$ cat src/rtl/alu_pkg.sv
// Shared definitions for the sequential ALU: operation codes and FSM state encoding.
package alu_pkg;

    localparam logic [1:0] OP_ADD = 2'b00;
    localparam logic [1:0] OP_SUB = 2'b01;
    localparam logic [1:0] OP_MUL = 2'b10;
    localparam logic [1:0] OP_DIV = 2'b11;

    localparam logic [2:0] ENC_IDLE   = 3'd0;
    localparam logic [2:0] ENC_LOAD_A = 3'd1;
    localparam logic [2:0] ENC_LOAD_B = 3'd2;
    localparam logic [2:0] ENC_EXEC   = 3'd3;
    localparam logic [2:0] ENC_OUT_LO = 3'd4;
    localparam logic [2:0] ENC_OUT_HI = 3'd5;

    typedef enum logic [2:0] {
        ST_IDLE   = ENC_IDLE,
        ST_LOAD_A = ENC_LOAD_A,
        ST_LOAD_B = ENC_LOAD_B,
        ST_EXEC   = ENC_EXEC,
        ST_OUT_LO = ENC_OUT_LO,
        ST_OUT_HI = ENC_OUT_HI
    } state_t;

endpackage

$ cat src/rtl/alu_seq_datapath.sv
// Operand registers, 2W-bit accumulator and iteration counter of the sequential ALU.
// The accumulator holds {high word, low word}; MUL and DIV shift through it one bit per step.
module alu_seq_datapath
    import alu_pkg::*;
#(
    parameter int WIDTH = 8,
    parameter int CNT_W = $clog2(WIDTH) + 1
) (
    input  logic               clk,
    input  logic               reset,
    input  logic [1:0]         op,
    input  logic               load_a,
    input  logic               load_b,
    input  logic               step,
    input  logic [WIDTH-1:0]   inbus,
    output logic [2*WIDTH-1:0] acc,
    output logic               cnt_done,
    output logic               div_zero
);

    logic [WIDTH-1:0]   a_reg;
    logic [WIDTH-1:0]   b_reg;
    logic [2*WIDTH-1:0] acc_reg;
    logic [CNT_W-1:0]   cnt;
    logic [WIDTH:0]     mul_sum;
    logic [WIDTH:0]     div_part;
    logic [WIDTH:0]     div_trial;
    logic [2*WIDTH-1:0] acc_next;

    // MUL: multiplier sits in the low half and is consumed LSB first while the
    // partial sum (with its carry) shifts down from the high half.
    // DIV: remainder in the high half, dividend/quotient in the low half;
    // a borrow from the trial subtraction means the old remainder is restored.
    always_comb begin
        mul_sum   = {1'b0, acc_reg[2*WIDTH-1:WIDTH]} + (acc_reg[0] ? {1'b0, a_reg} : '0);
        div_part  = acc_reg[2*WIDTH-1:WIDTH-1];
        div_trial = div_part - {1'b0, b_reg};
        acc_next  = acc_reg;
        case (op)
            OP_ADD:  acc_next = {{WIDTH{1'b0}}, a_reg} + {{WIDTH{1'b0}}, b_reg};
            OP_SUB:  acc_next = {{WIDTH{1'b0}}, a_reg} - {{WIDTH{1'b0}}, b_reg};
            OP_MUL:  acc_next = {mul_sum, acc_reg[WIDTH-1:1]};
            default: acc_next = div_trial[WIDTH]
                              ? {div_part[WIDTH-1:0], acc_reg[WIDTH-2:0], 1'b0}
                              : {div_trial[WIDTH-1:0], acc_reg[WIDTH-2:0], 1'b1};
        endcase
    end

    // Loading B seeds the accumulator for the iterative operations and restarts the count.
    always_ff @(posedge clk or negedge reset) begin
        if (!reset) begin
            a_reg   <= '0;
            b_reg   <= '0;
            acc_reg <= '0;
            cnt     <= '0;
        end else begin
            if (load_a) begin
                a_reg <= inbus;
            end
            if (load_b) begin
                b_reg   <= inbus;
                cnt     <= '0;
                acc_reg <= (op == OP_MUL) ? {{WIDTH{1'b0}}, inbus} : {{WIDTH{1'b0}}, a_reg};
            end else if (step) begin
                acc_reg <= acc_next;
                cnt     <= cnt + CNT_W'(1);
            end
        end
    end

    assign acc      = acc_reg;
    assign cnt_done = (cnt == CNT_W'(WIDTH - 1));
    assign div_zero = (b_reg == '0);

endmodule

$ cat src/rtl/alu_seq_param.sv
// Sequential ALU top: control FSM sequencing operand load, execution and the
// two-cycle result presentation (low word, then high word with END).
module alu_seq_param
    import alu_pkg::*;
#(
    parameter int WIDTH = 8
) (
    input  logic             clk,
    input  logic             reset,
    input  logic             BEGIN,
    input  logic [1:0]       op_code,
    input  logic [WIDTH-1:0] inbus,
    output logic [WIDTH-1:0] outbus,
    output logic             out_valid,
    output logic             END,
    output logic             busy,
    output logic             err
);

    localparam int CNT_W = $clog2(WIDTH) + 1;

    state_t             state;
    state_t             state_next;
    logic [1:0]         op_reg;
    logic               load_a;
    logic               load_b;
    logic               step;
    logic [2*WIDTH-1:0] acc;
    logic               cnt_done;
    logic               div_zero;

    alu_seq_datapath #(
        .WIDTH (WIDTH),
        .CNT_W (CNT_W)
    ) u_datapath (
        .clk      (clk),
        .reset    (reset),
        .op       (op_reg),
        .load_a   (load_a),
        .load_b   (load_b),
        .step     (step),
        .inbus    (inbus),
        .acc      (acc),
        .cnt_done (cnt_done),
        .div_zero (div_zero)
    );

    always_ff @(posedge clk or negedge reset) begin
        if (!reset) begin
            state  <= ST_IDLE;
            op_reg <= OP_ADD;
        end else begin
            state <= state_next;
            if (state == ST_IDLE && BEGIN) begin
                op_reg <= op_code;
            end
        end
    end

    // ADD/SUB finish in a single EXEC cycle; MUL/DIV stay until the counter hits WIDTH-1.
    always_comb begin
        state_next = state;
        load_a     = 1'b0;
        load_b     = 1'b0;
        step       = 1'b0;
        case (state)
            ST_IDLE: begin
                if (BEGIN) begin
                    state_next = ST_LOAD_A;
                end
            end
            ST_LOAD_A: begin
                load_a     = 1'b1;
                state_next = ST_LOAD_B;
            end
            ST_LOAD_B: begin
                load_b     = 1'b1;
                state_next = ST_EXEC;
            end
            ST_EXEC: begin
                step = 1'b1;
                if (!op_reg[1] || cnt_done) begin
                    state_next = ST_OUT_LO;
                end
            end
            ST_OUT_LO: state_next = ST_OUT_HI;
            ST_OUT_HI: state_next = ST_IDLE;
            default:   state_next = ST_IDLE;
        endcase
    end

    always_comb begin
        out_valid = (state == ST_OUT_LO) || (state == ST_OUT_HI);
        END       = (state == ST_OUT_HI);
        busy      = (state != ST_IDLE);
        outbus    = '0;
        if (state == ST_OUT_LO) begin
            outbus = acc[WIDTH-1:0];
        end else if (state == ST_OUT_HI) begin
            outbus = acc[2*WIDTH-1:WIDTH];
        end
        err = out_valid && (op_reg == OP_DIV) && div_zero;
    end

endmodule

$ cat config.mk
export PLATFORM = asap7
export DESIGN_NAME = alu_seq_param
export DESIGN_NICKNAME = d
export VERILOG_FILES = /design/src/rtl/alu_pkg.sv /design/src/rtl/alu_seq_datapath.sv /design/src/rtl/alu_seq_param.sv
export SDC_FILE = /design/constraint.sdc
export NUM_CORES = 1
export LEC_CHECK = 0
export BUFFER_PORTS_ARGS = -buffer_cell BUFx2_ASAP7_75t_R
export CAP_MARGIN = 15
export CORE_MARGIN = 1.5
export CORE_UTILIZATION = 55
export CORNER = TC
export CTS_CLUSTER_DIAMETER = 15
export DETAILED_ROUTE_END_ITERATION = 10
export PLACE_DENSITY = 0.75
export SETUP_SLACK_MARGIN = 15.0
export SYNTH_ARGS = -nofsm -noshare
export SYNTH_HDL_FRONTEND = slang
export SYNTH_SLANG_ARGS = --single-unit
$ cat constraint.sdc
# times in ps, capacitances in fF
create_clock -name clk -period 420 [get_ports clk]
set_input_delay 84 -clock clk [delete_from_list [all_inputs] [get_ports clk]]
set_output_delay 84 -clock clk [all_outputs]
set_load 0.5 [all_outputs]
Word-level counts from Yosys, hierarchy flattened. Cells that the tools add are included. W data, S select, Z words.

Register bits: 41. Input bits: 13. Output and inout bits: 12. Word-level logic and storage cells: 50.

Add/subtract/negate cells: 5. Equal/unequal tests: 11. Muxes and demuxes: 16. Reduce and logical (&&, ||, !) cells: 12.

Operator list (count): $mux W16 (3); $pmux W16 S3 (1); $mux W8 (4); $pmux W3 S5 (1); $add A8 B8 Y9 (1); $add A8 B9 Y9 (1); $sub A8 B8 Y9 (1); $sub A9 B8 Y9 (1); $logic_not A8 Y1 (1); $mux W4 (2); $eq A3 B2 Y1 const B (2); $eq A3 B3 Y1 const B (2); $mux W3 (2); $add A4 B1 Y4 const B (1); $eq A2 B2 Y1 const B (2); $eq A4 B3 Y1 const B (1); $ne A2 B2 Y1 const B (2); $eq A3 B1 Y1 const B (1); $logic_and A1 B1 Y1 (3); $logic_not A3 Y1 (1); $mux W1 (3); $reduce_bool A3 Y1 (1); $eq A2 B1 Y1 const B (1); $logic_not A2 Y1 (1); 4 further kinds (5).

Longest topological paths before layout.
Depth after elaboration: 5. Mapped depth: 12. Gate-level depth less buffers: 11.

Modules after synthesis. A second synthesis with hierarchy kept.

Cells, all modules: 491. Area total of the unflattened synthesis: 61.659 um^2.

By module, submodules not included: alu_seq_datapath (instances 1, cells each 432, area each 55.040 um^2, sequential area each 13.647 um^2); alu_seq_param (instances 1, cells each 59, area each 6.619 um^2, sequential area each 1.895 um^2).

Least setup slack after synthesis. OpenSTA, ideal clock, no wires.

Path kind: reg-to-reg. Start: reg u_datapath.b_reg[0]. End: reg u_datapath.acc_reg[12] (netlist: u_datapath.acc[12]). Data arrival time: 368.1 ps. Setup slack: 33.2 ps. Stages on the path, launching flop included: 11. Buffers on the path: 0. Path through: DFFASRHQNx1 > INVx1 > AND2x2 > FAx1 > MAJx2 > OA211x2 > OA31x2 > XNOR2x1 > AND4x1 > OA31x2 > OA21x2.

Cells in the longest elaborated chain, start to end: 5. Elaborated cells on any way between the ends: 6.

RTL lines: start: declaration (RTL line alu_seq_datapath.sv:22) `logic [WIDTH-1:0] b_reg;`; start signal: assignment (RTL line alu_seq_datapath.sv:61) `b_reg <= inbus;`; $sub A9 B8 Y9 (RTL line alu_seq_datapath.sv:37) `div_trial = div_part - {1'b0, b_reg};`; $mux W16 (RTL line alu_seq_datapath.sv:44) `? {div_part[WIDTH-1:0], acc_reg[WIDTH-2:0], 1'b0}`; $pmux W16 S3 (*) (RTL line alu_seq_datapath.sv:39) `case (op)`; $mux W16 (*) (RTL line alu_seq_datapath.sv:64) `end else if (step) begin`; $mux W16 (*) (RTL line alu_seq_datapath.sv:60) `if (load_b) begin`; end signal: assignment (RTL line alu_seq_datapath.sv:63) `acc_reg <= (op == OP_MUL) ? {{WIDTH{1'b0}}, inbus} : {{WIDTH{1'b0}}, a_reg};`; end signal: assignment (RTL line alu_seq_datapath.sv:65) `acc_reg <= acc_next;`; end: declaration (RTL line alu_seq_datapath.sv:23) `logic [2*WIDTH-1:0] acc_reg;`.

Every way passes the cells marked *; elsewhere a longest branch is shown, timed or not. The select of a mux whose other input is x is not followed. A chain may end at the register's enable or synchronous reset.

Worst setup path in the final report. Same ends and word-level chain as after synthesis.

==> results_tabular.tex <==
\begin{tabular}{lr}
\hline
Metric & Value \\
\hline
\multicolumn{2}{l}{\textbf{Power}} \\
\quad Leakage component of the power & 50.0 nW \\
\quad Total power divided by cell area & 22500 nW/um\^{}2 \\
\quad Peak supply drop & 6.88 mV \\
\multicolumn{2}{l}{\textbf{Final layout}} \\
\quad Flip-flop count of the largest register after layout & 16 \\
\quad Utilization after layout & 0.608 \\
\quad Multi-input combinational cell area & 42.9 um\^{}2 \\
\quad Final-stage net count & just under 600 \\
\quad Layout-stage area growth over the synthesis result & 7.53\% \\
\quad Antenna Diode Count & 0 \\
\quad Design area & 69.2 um\^{}2 \\
\quad Number of inserted filler cells in the final layout & 616 \\
\quad Share of cells above drive strength 1 & 0.383 \\
\quad Area used by sequential logic in the layout & 15.5 um\^{}2 \\
\multicolumn{2}{l}{\textbf{Yosys}} \\
\quad Most common flop cell mapped by yosys & DFFASRHQNx1\_ASAP7\_75t\_R \\
\quad Number of storage elements in the synthesis netlist & 41 \\
\quad Warnings from Yosys & 1 \\
\quad Leading area contributor after synthesis & DFFASRHQNx1\_ASAP7\_75t\_R \\
\quad Proportion of synthesized chip area in sequential cells & 0.242 \\
\quad Fraction of synthesis flops using an asynchronous set or reset pin & 1.00 \\
\quad Dominant cells by area after synthesis & DFFASRHQNx1\_ASAP7\_75t\_R 24\%, AO21x1\_ASAP7\_75t\_R 7.8\%, XNOR2x2\_ASAP7\_75t\_R 6.7\% \\
\quad Post-synthesis cell area & about 64 um\^{}2 \\
\quad Count leader, synth & AO21x1\_ASAP7\_75t\_R \\
\quad Top cell type's share of synthesized area & 0.242 \\
\quad Average cell area after synthesis & 0.127 um\^{}2 \\
\quad Distinct cells, synth & 48 \\
\quad Gate count after technology mapping & $\sim$500 \\
\quad Top cells by count, synth & 57 x AO21x1\_ASAP7\_75t\_R, 41 x DFFASRHQNx1\_ASAP7\_75t\_R, 33 x NOR2x1\_ASAP7\_75t\_R, 32 x AND2x2\_ASAP7\_75t\_R, 29 x NAND2x1\_ASAP7\_75t\_R \\
\multicolumn{2}{l}{\textbf{GRT}} \\
\quad Leftover overflow at the end of global routing & 0 \\
\quad Overall global routing resource usage & 0.0985 \\
\quad Via count of the first global-routing pass & between 4000 and 5000 \\
\quad M4 usage & 0.0174 \\
\quad Global-route track usage on M3 & 0.208 \\
\quad First-pass GRT wire length & 2420 um \\
\quad M2 usage in global routing & 0.233 \\
\quad Most utilized layer in the global route result & M2 \\
\quad Pin count of the biggest net entering global routing & 42 \\
\multicolumn{2}{l}{\textbf{Setup path}} \\
\quad Kind of end point of the critical path & flop \\
\quad Crit-path max FO & 8 \\
\quad CP Data Arrival Time & 437 ps \\
\quad Type of the worst setup path & flop to flop \\
\quad Data required time of the worst path & 464 ps \\
\quad R2r endpoint & u\_datapath.acc[12] \\
\quad Reg-to-reg critical path startpoint & u\_datapath.b\_reg[0] \\
\quad Register-to-register path setup slack & 27 ps \\
\quad FF-to-FF path depth & 10 \\
\quad CP Launch Type & flop \\
\multicolumn{2}{l}{\textbf{Clocking}} \\
\quad Clock latency of the later-clocked register in the worst-skew pair & 60 ps \\
\quad Gates resized, CTS repair & 0 \\
\quad Clock-pin slew reported for the worst setup and hold paths after clock tree synthesis & approximately 27 ps \\
\quad Buffer cell driving the clock tree root & BUFx4\_ASAP7\_75t\_R \\
\quad Level count of the clock H-tree & 2 \\
\quad Setup repair bufs after CTS & 0 \\
\quad Clock buffers created by TritonCTS & 5 \\
\quad Quantity of hold-fixing buffers added after cts & 0 \\
\quad Clock tree from TritonCTS & built \\
\quad Clock sink total & 41 \\
\quad Bufs on Longest Clock Path & 2 \\
\multicolumn{2}{l}{\textbf{Drt}} \\
\quad Vias/cell & 8.08 \\
\quad Pre-antenna DRT Iters & 4 \\
\quad Via total after detailed routing & 5161 \\
\quad First-iteration detailed-routing DRC count & 185 \\
\quad Total detailed-routing wirelength & 1580 um \\
\quad Per-cell routed wire length & 2.48 um \\
\quad DRC violations left & 0 \\
\quad Antenna Violating Nets Remaining & 0 \\
\multicolumn{2}{l}{\textbf{Min path}} \\
\quad Worst hold path depth & 2 \\
\quad Hold path startpoint & op\_code[1] \\
\quad Worst min-delay path category & primary input to flop \\
\quad Worst hold endpoint & op\_reg[1] \\
\multicolumn{2}{l}{\textbf{Timing}} \\
\quad Post-Route Setup TNS & 0 ps \\
\quad Fraction of the cycle the final worst path needs & 0.936 \\
\quad Tightest Pin Transition & 188 ps \\
\quad Max Freq & 2.54 GHz \\
\quad Endpoints failing setup & 0 \\
\quad Number of pins exceeding their max-slew limit in the final report & 0 \\
\quad Final Critical Period & 393 ps \\
\quad Number of endpoints with negative hold slack in the final report & 0 \\
\quad Final Skew & 4.05 ps \\
\quad Normalized max-slew margin & 0.412 \\
\quad Hold slack & a little over 40 ps \\
\quad RSZ-0062 raised after global routing & no \\
\multicolumn{2}{l}{\textbf{Place}} \\
\quad Gpl congestion & 0.605 \\
\quad Final HPWL from detailed placement & 1200 um \\
\quad \# port buffers & 24 \\
\quad Area of placed instances & 68.4 um\^{}2 \\
\multicolumn{2}{l}{\textbf{Die}} \\
\quad Standard-cell row count & 39 \\
\quad Die boundary width & 13.8 um \\
\quad Die area & 191 um\^{}2 \\
\quad Starting utilization of the core area & 0.566 \\
\quad Core outline area & between 100 and 150 um\^{}2 \\
\quad I/O pin count & 25 \\
\quad Vert. Die Dim & 13.8 um \\
\multicolumn{2}{l}{\textbf{Status}} \\
\quad Result of the run & finished clean \\
\multicolumn{2}{l}{\textbf{Flow run}} \\
\quad Number of max-cap violations & 0 \\
\hline
\end{tabular}
-- cells by family (layout without fill, tap and decap cells) --
family	after synthesis	count (layout)	share of synthesized area
simple gates	160	160	0.225
xor+xnor	41	41	0.104
other cells	1	41	0.000680
flops	41	41	0.242
buf+inv	79	95	0.0907
compound gates	158	158	0.282
fa+ha+maj	25	25	0.0555
-- through the flow --
stage | std cells | power [W] | setup WS (ps)
after detailed placement | 631 | 0.00147 | 35.4
final | 639 | 0.00155 | 26.8
after global placement | 631 | 0.00146 | 40.4
after floorplan | 545 | 0.00136 | 33.2
after global routing | 639 | 0.00160 | 19.1
after CTS | 639 | 0.00154 | 31.7
-- worst max-delay path, cell delays in order, from the launching register on --
cell                     delay [ps]
DFFASRHQNx1_ASAP7_75t_R          65
INVx1_ASAP7_75t_R                28
AND2x2_ASAP7_75t_R               27
FAx1_ASAP7_75t_R                 26
MAJx2_ASAP7_75t_R                38
OA211x2_ASAP7_75t_R              35
OA31x2_ASAP7_75t_R               32
XNOR2x1_ASAP7_75t_R              37
AND4x1_ASAP7_75t_R               41
OA31x2_ASAP7_75t_R               28
OA21x2_ASAP7_75t_R               20
-- layer usage --
metal | share of wire | wire [um]
M3 | 0.51 | 815
M5 | 0.016 | 25
M4 | 0.12 | 185
M7 | 0 | 0
M6 | 0 | 0
M2 | 0.35 | 557
-- worst max path at each step --
stage / startpoint / end / slack, ps / depth (start not counted)
floorplan: u_datapath.b_reg[0] / u_datapath.acc[12] / 33 / 10
global placement: u_datapath.b_reg[0] / u_datapath.acc[12] / 40 / 10
detailed placement: u_datapath.b_reg[0] / u_datapath.acc[12] / 35 / 10
CTS: u_datapath.b_reg[0] / u_datapath.acc[12] / 32 / 10
global route: u_datapath.b_reg[0] / u_datapath.acc[12] / 19 / 10
finish: u_datapath.b_reg[0] / u_datapath.acc[12] / 27 / 10
-- where the power goes --
group	internal, W	switching [W]	leakage (nW)
sequential	0.000188	0.000108	6.81
clock	0.0000253	0.0000442	0.904
combinational	0.000604	0.000583	42.3
total	0.000818	0.000735	50.0
-- cell usage in the layout, fill, tap and decap left out, types with 5 or more instances in the layout --
cell / n
OR3x1_ASAP7_75t_R: 19
MAJx2_ASAP7_75t_R: 21
BUFx3_ASAP7_75t_R: 25
AO21x1_ASAP7_75t_R: 57
DFFASRHQNx1_ASAP7_75t_R: 41
OA22x2_ASAP7_75t_R: 5
OA211x2_ASAP7_75t_R: 19
NOR2x1_ASAP7_75t_R: 33
XOR2x2_ASAP7_75t_R: 5
INVx2_ASAP7_75t_R: 6
INVx3_ASAP7_75t_R: 5
OAI22x1_ASAP7_75t_R: 6
AO22x1_ASAP7_75t_R: 8
OAI21x1_ASAP7_75t_R: 16
AO221x1_ASAP7_75t_R: 7
AO32x1_ASAP7_75t_R: 5
TIEHIx1_ASAP7_75t_R: 41
OA21x2_ASAP7_75t_R: 16
BUFx2_ASAP7_75t_R: 24
XNOR2x1_ASAP7_75t_R: 9
BUFx4_ASAP7_75t_R: 5
XNOR2x2_ASAP7_75t_R: 27
AOI21x1_ASAP7_75t_R: 5
OR2x2_ASAP7_75t_R: 12
INVx1_ASAP7_75t_R: 28
AND4x1_ASAP7_75t_R: 7
AND2x2_ASAP7_75t_R: 32
AND3x1_ASAP7_75t_R: 16
NAND2x1_ASAP7_75t_R: 29
-- layout make-up --
type | instances | area share
multi-input combinational | 384 | 0.620
sequential | 41 | 0.225
timing repair buffer | 50 | 0.0590
tap | 78 | 0.0329
inverter | 37 | 0.0259
tie | 41 | 0.0259
clock buffer | 5 | 0.00738
clock inverter | 3 | 0.00380
Note: power is estimated with default switching activity, not from simulation.
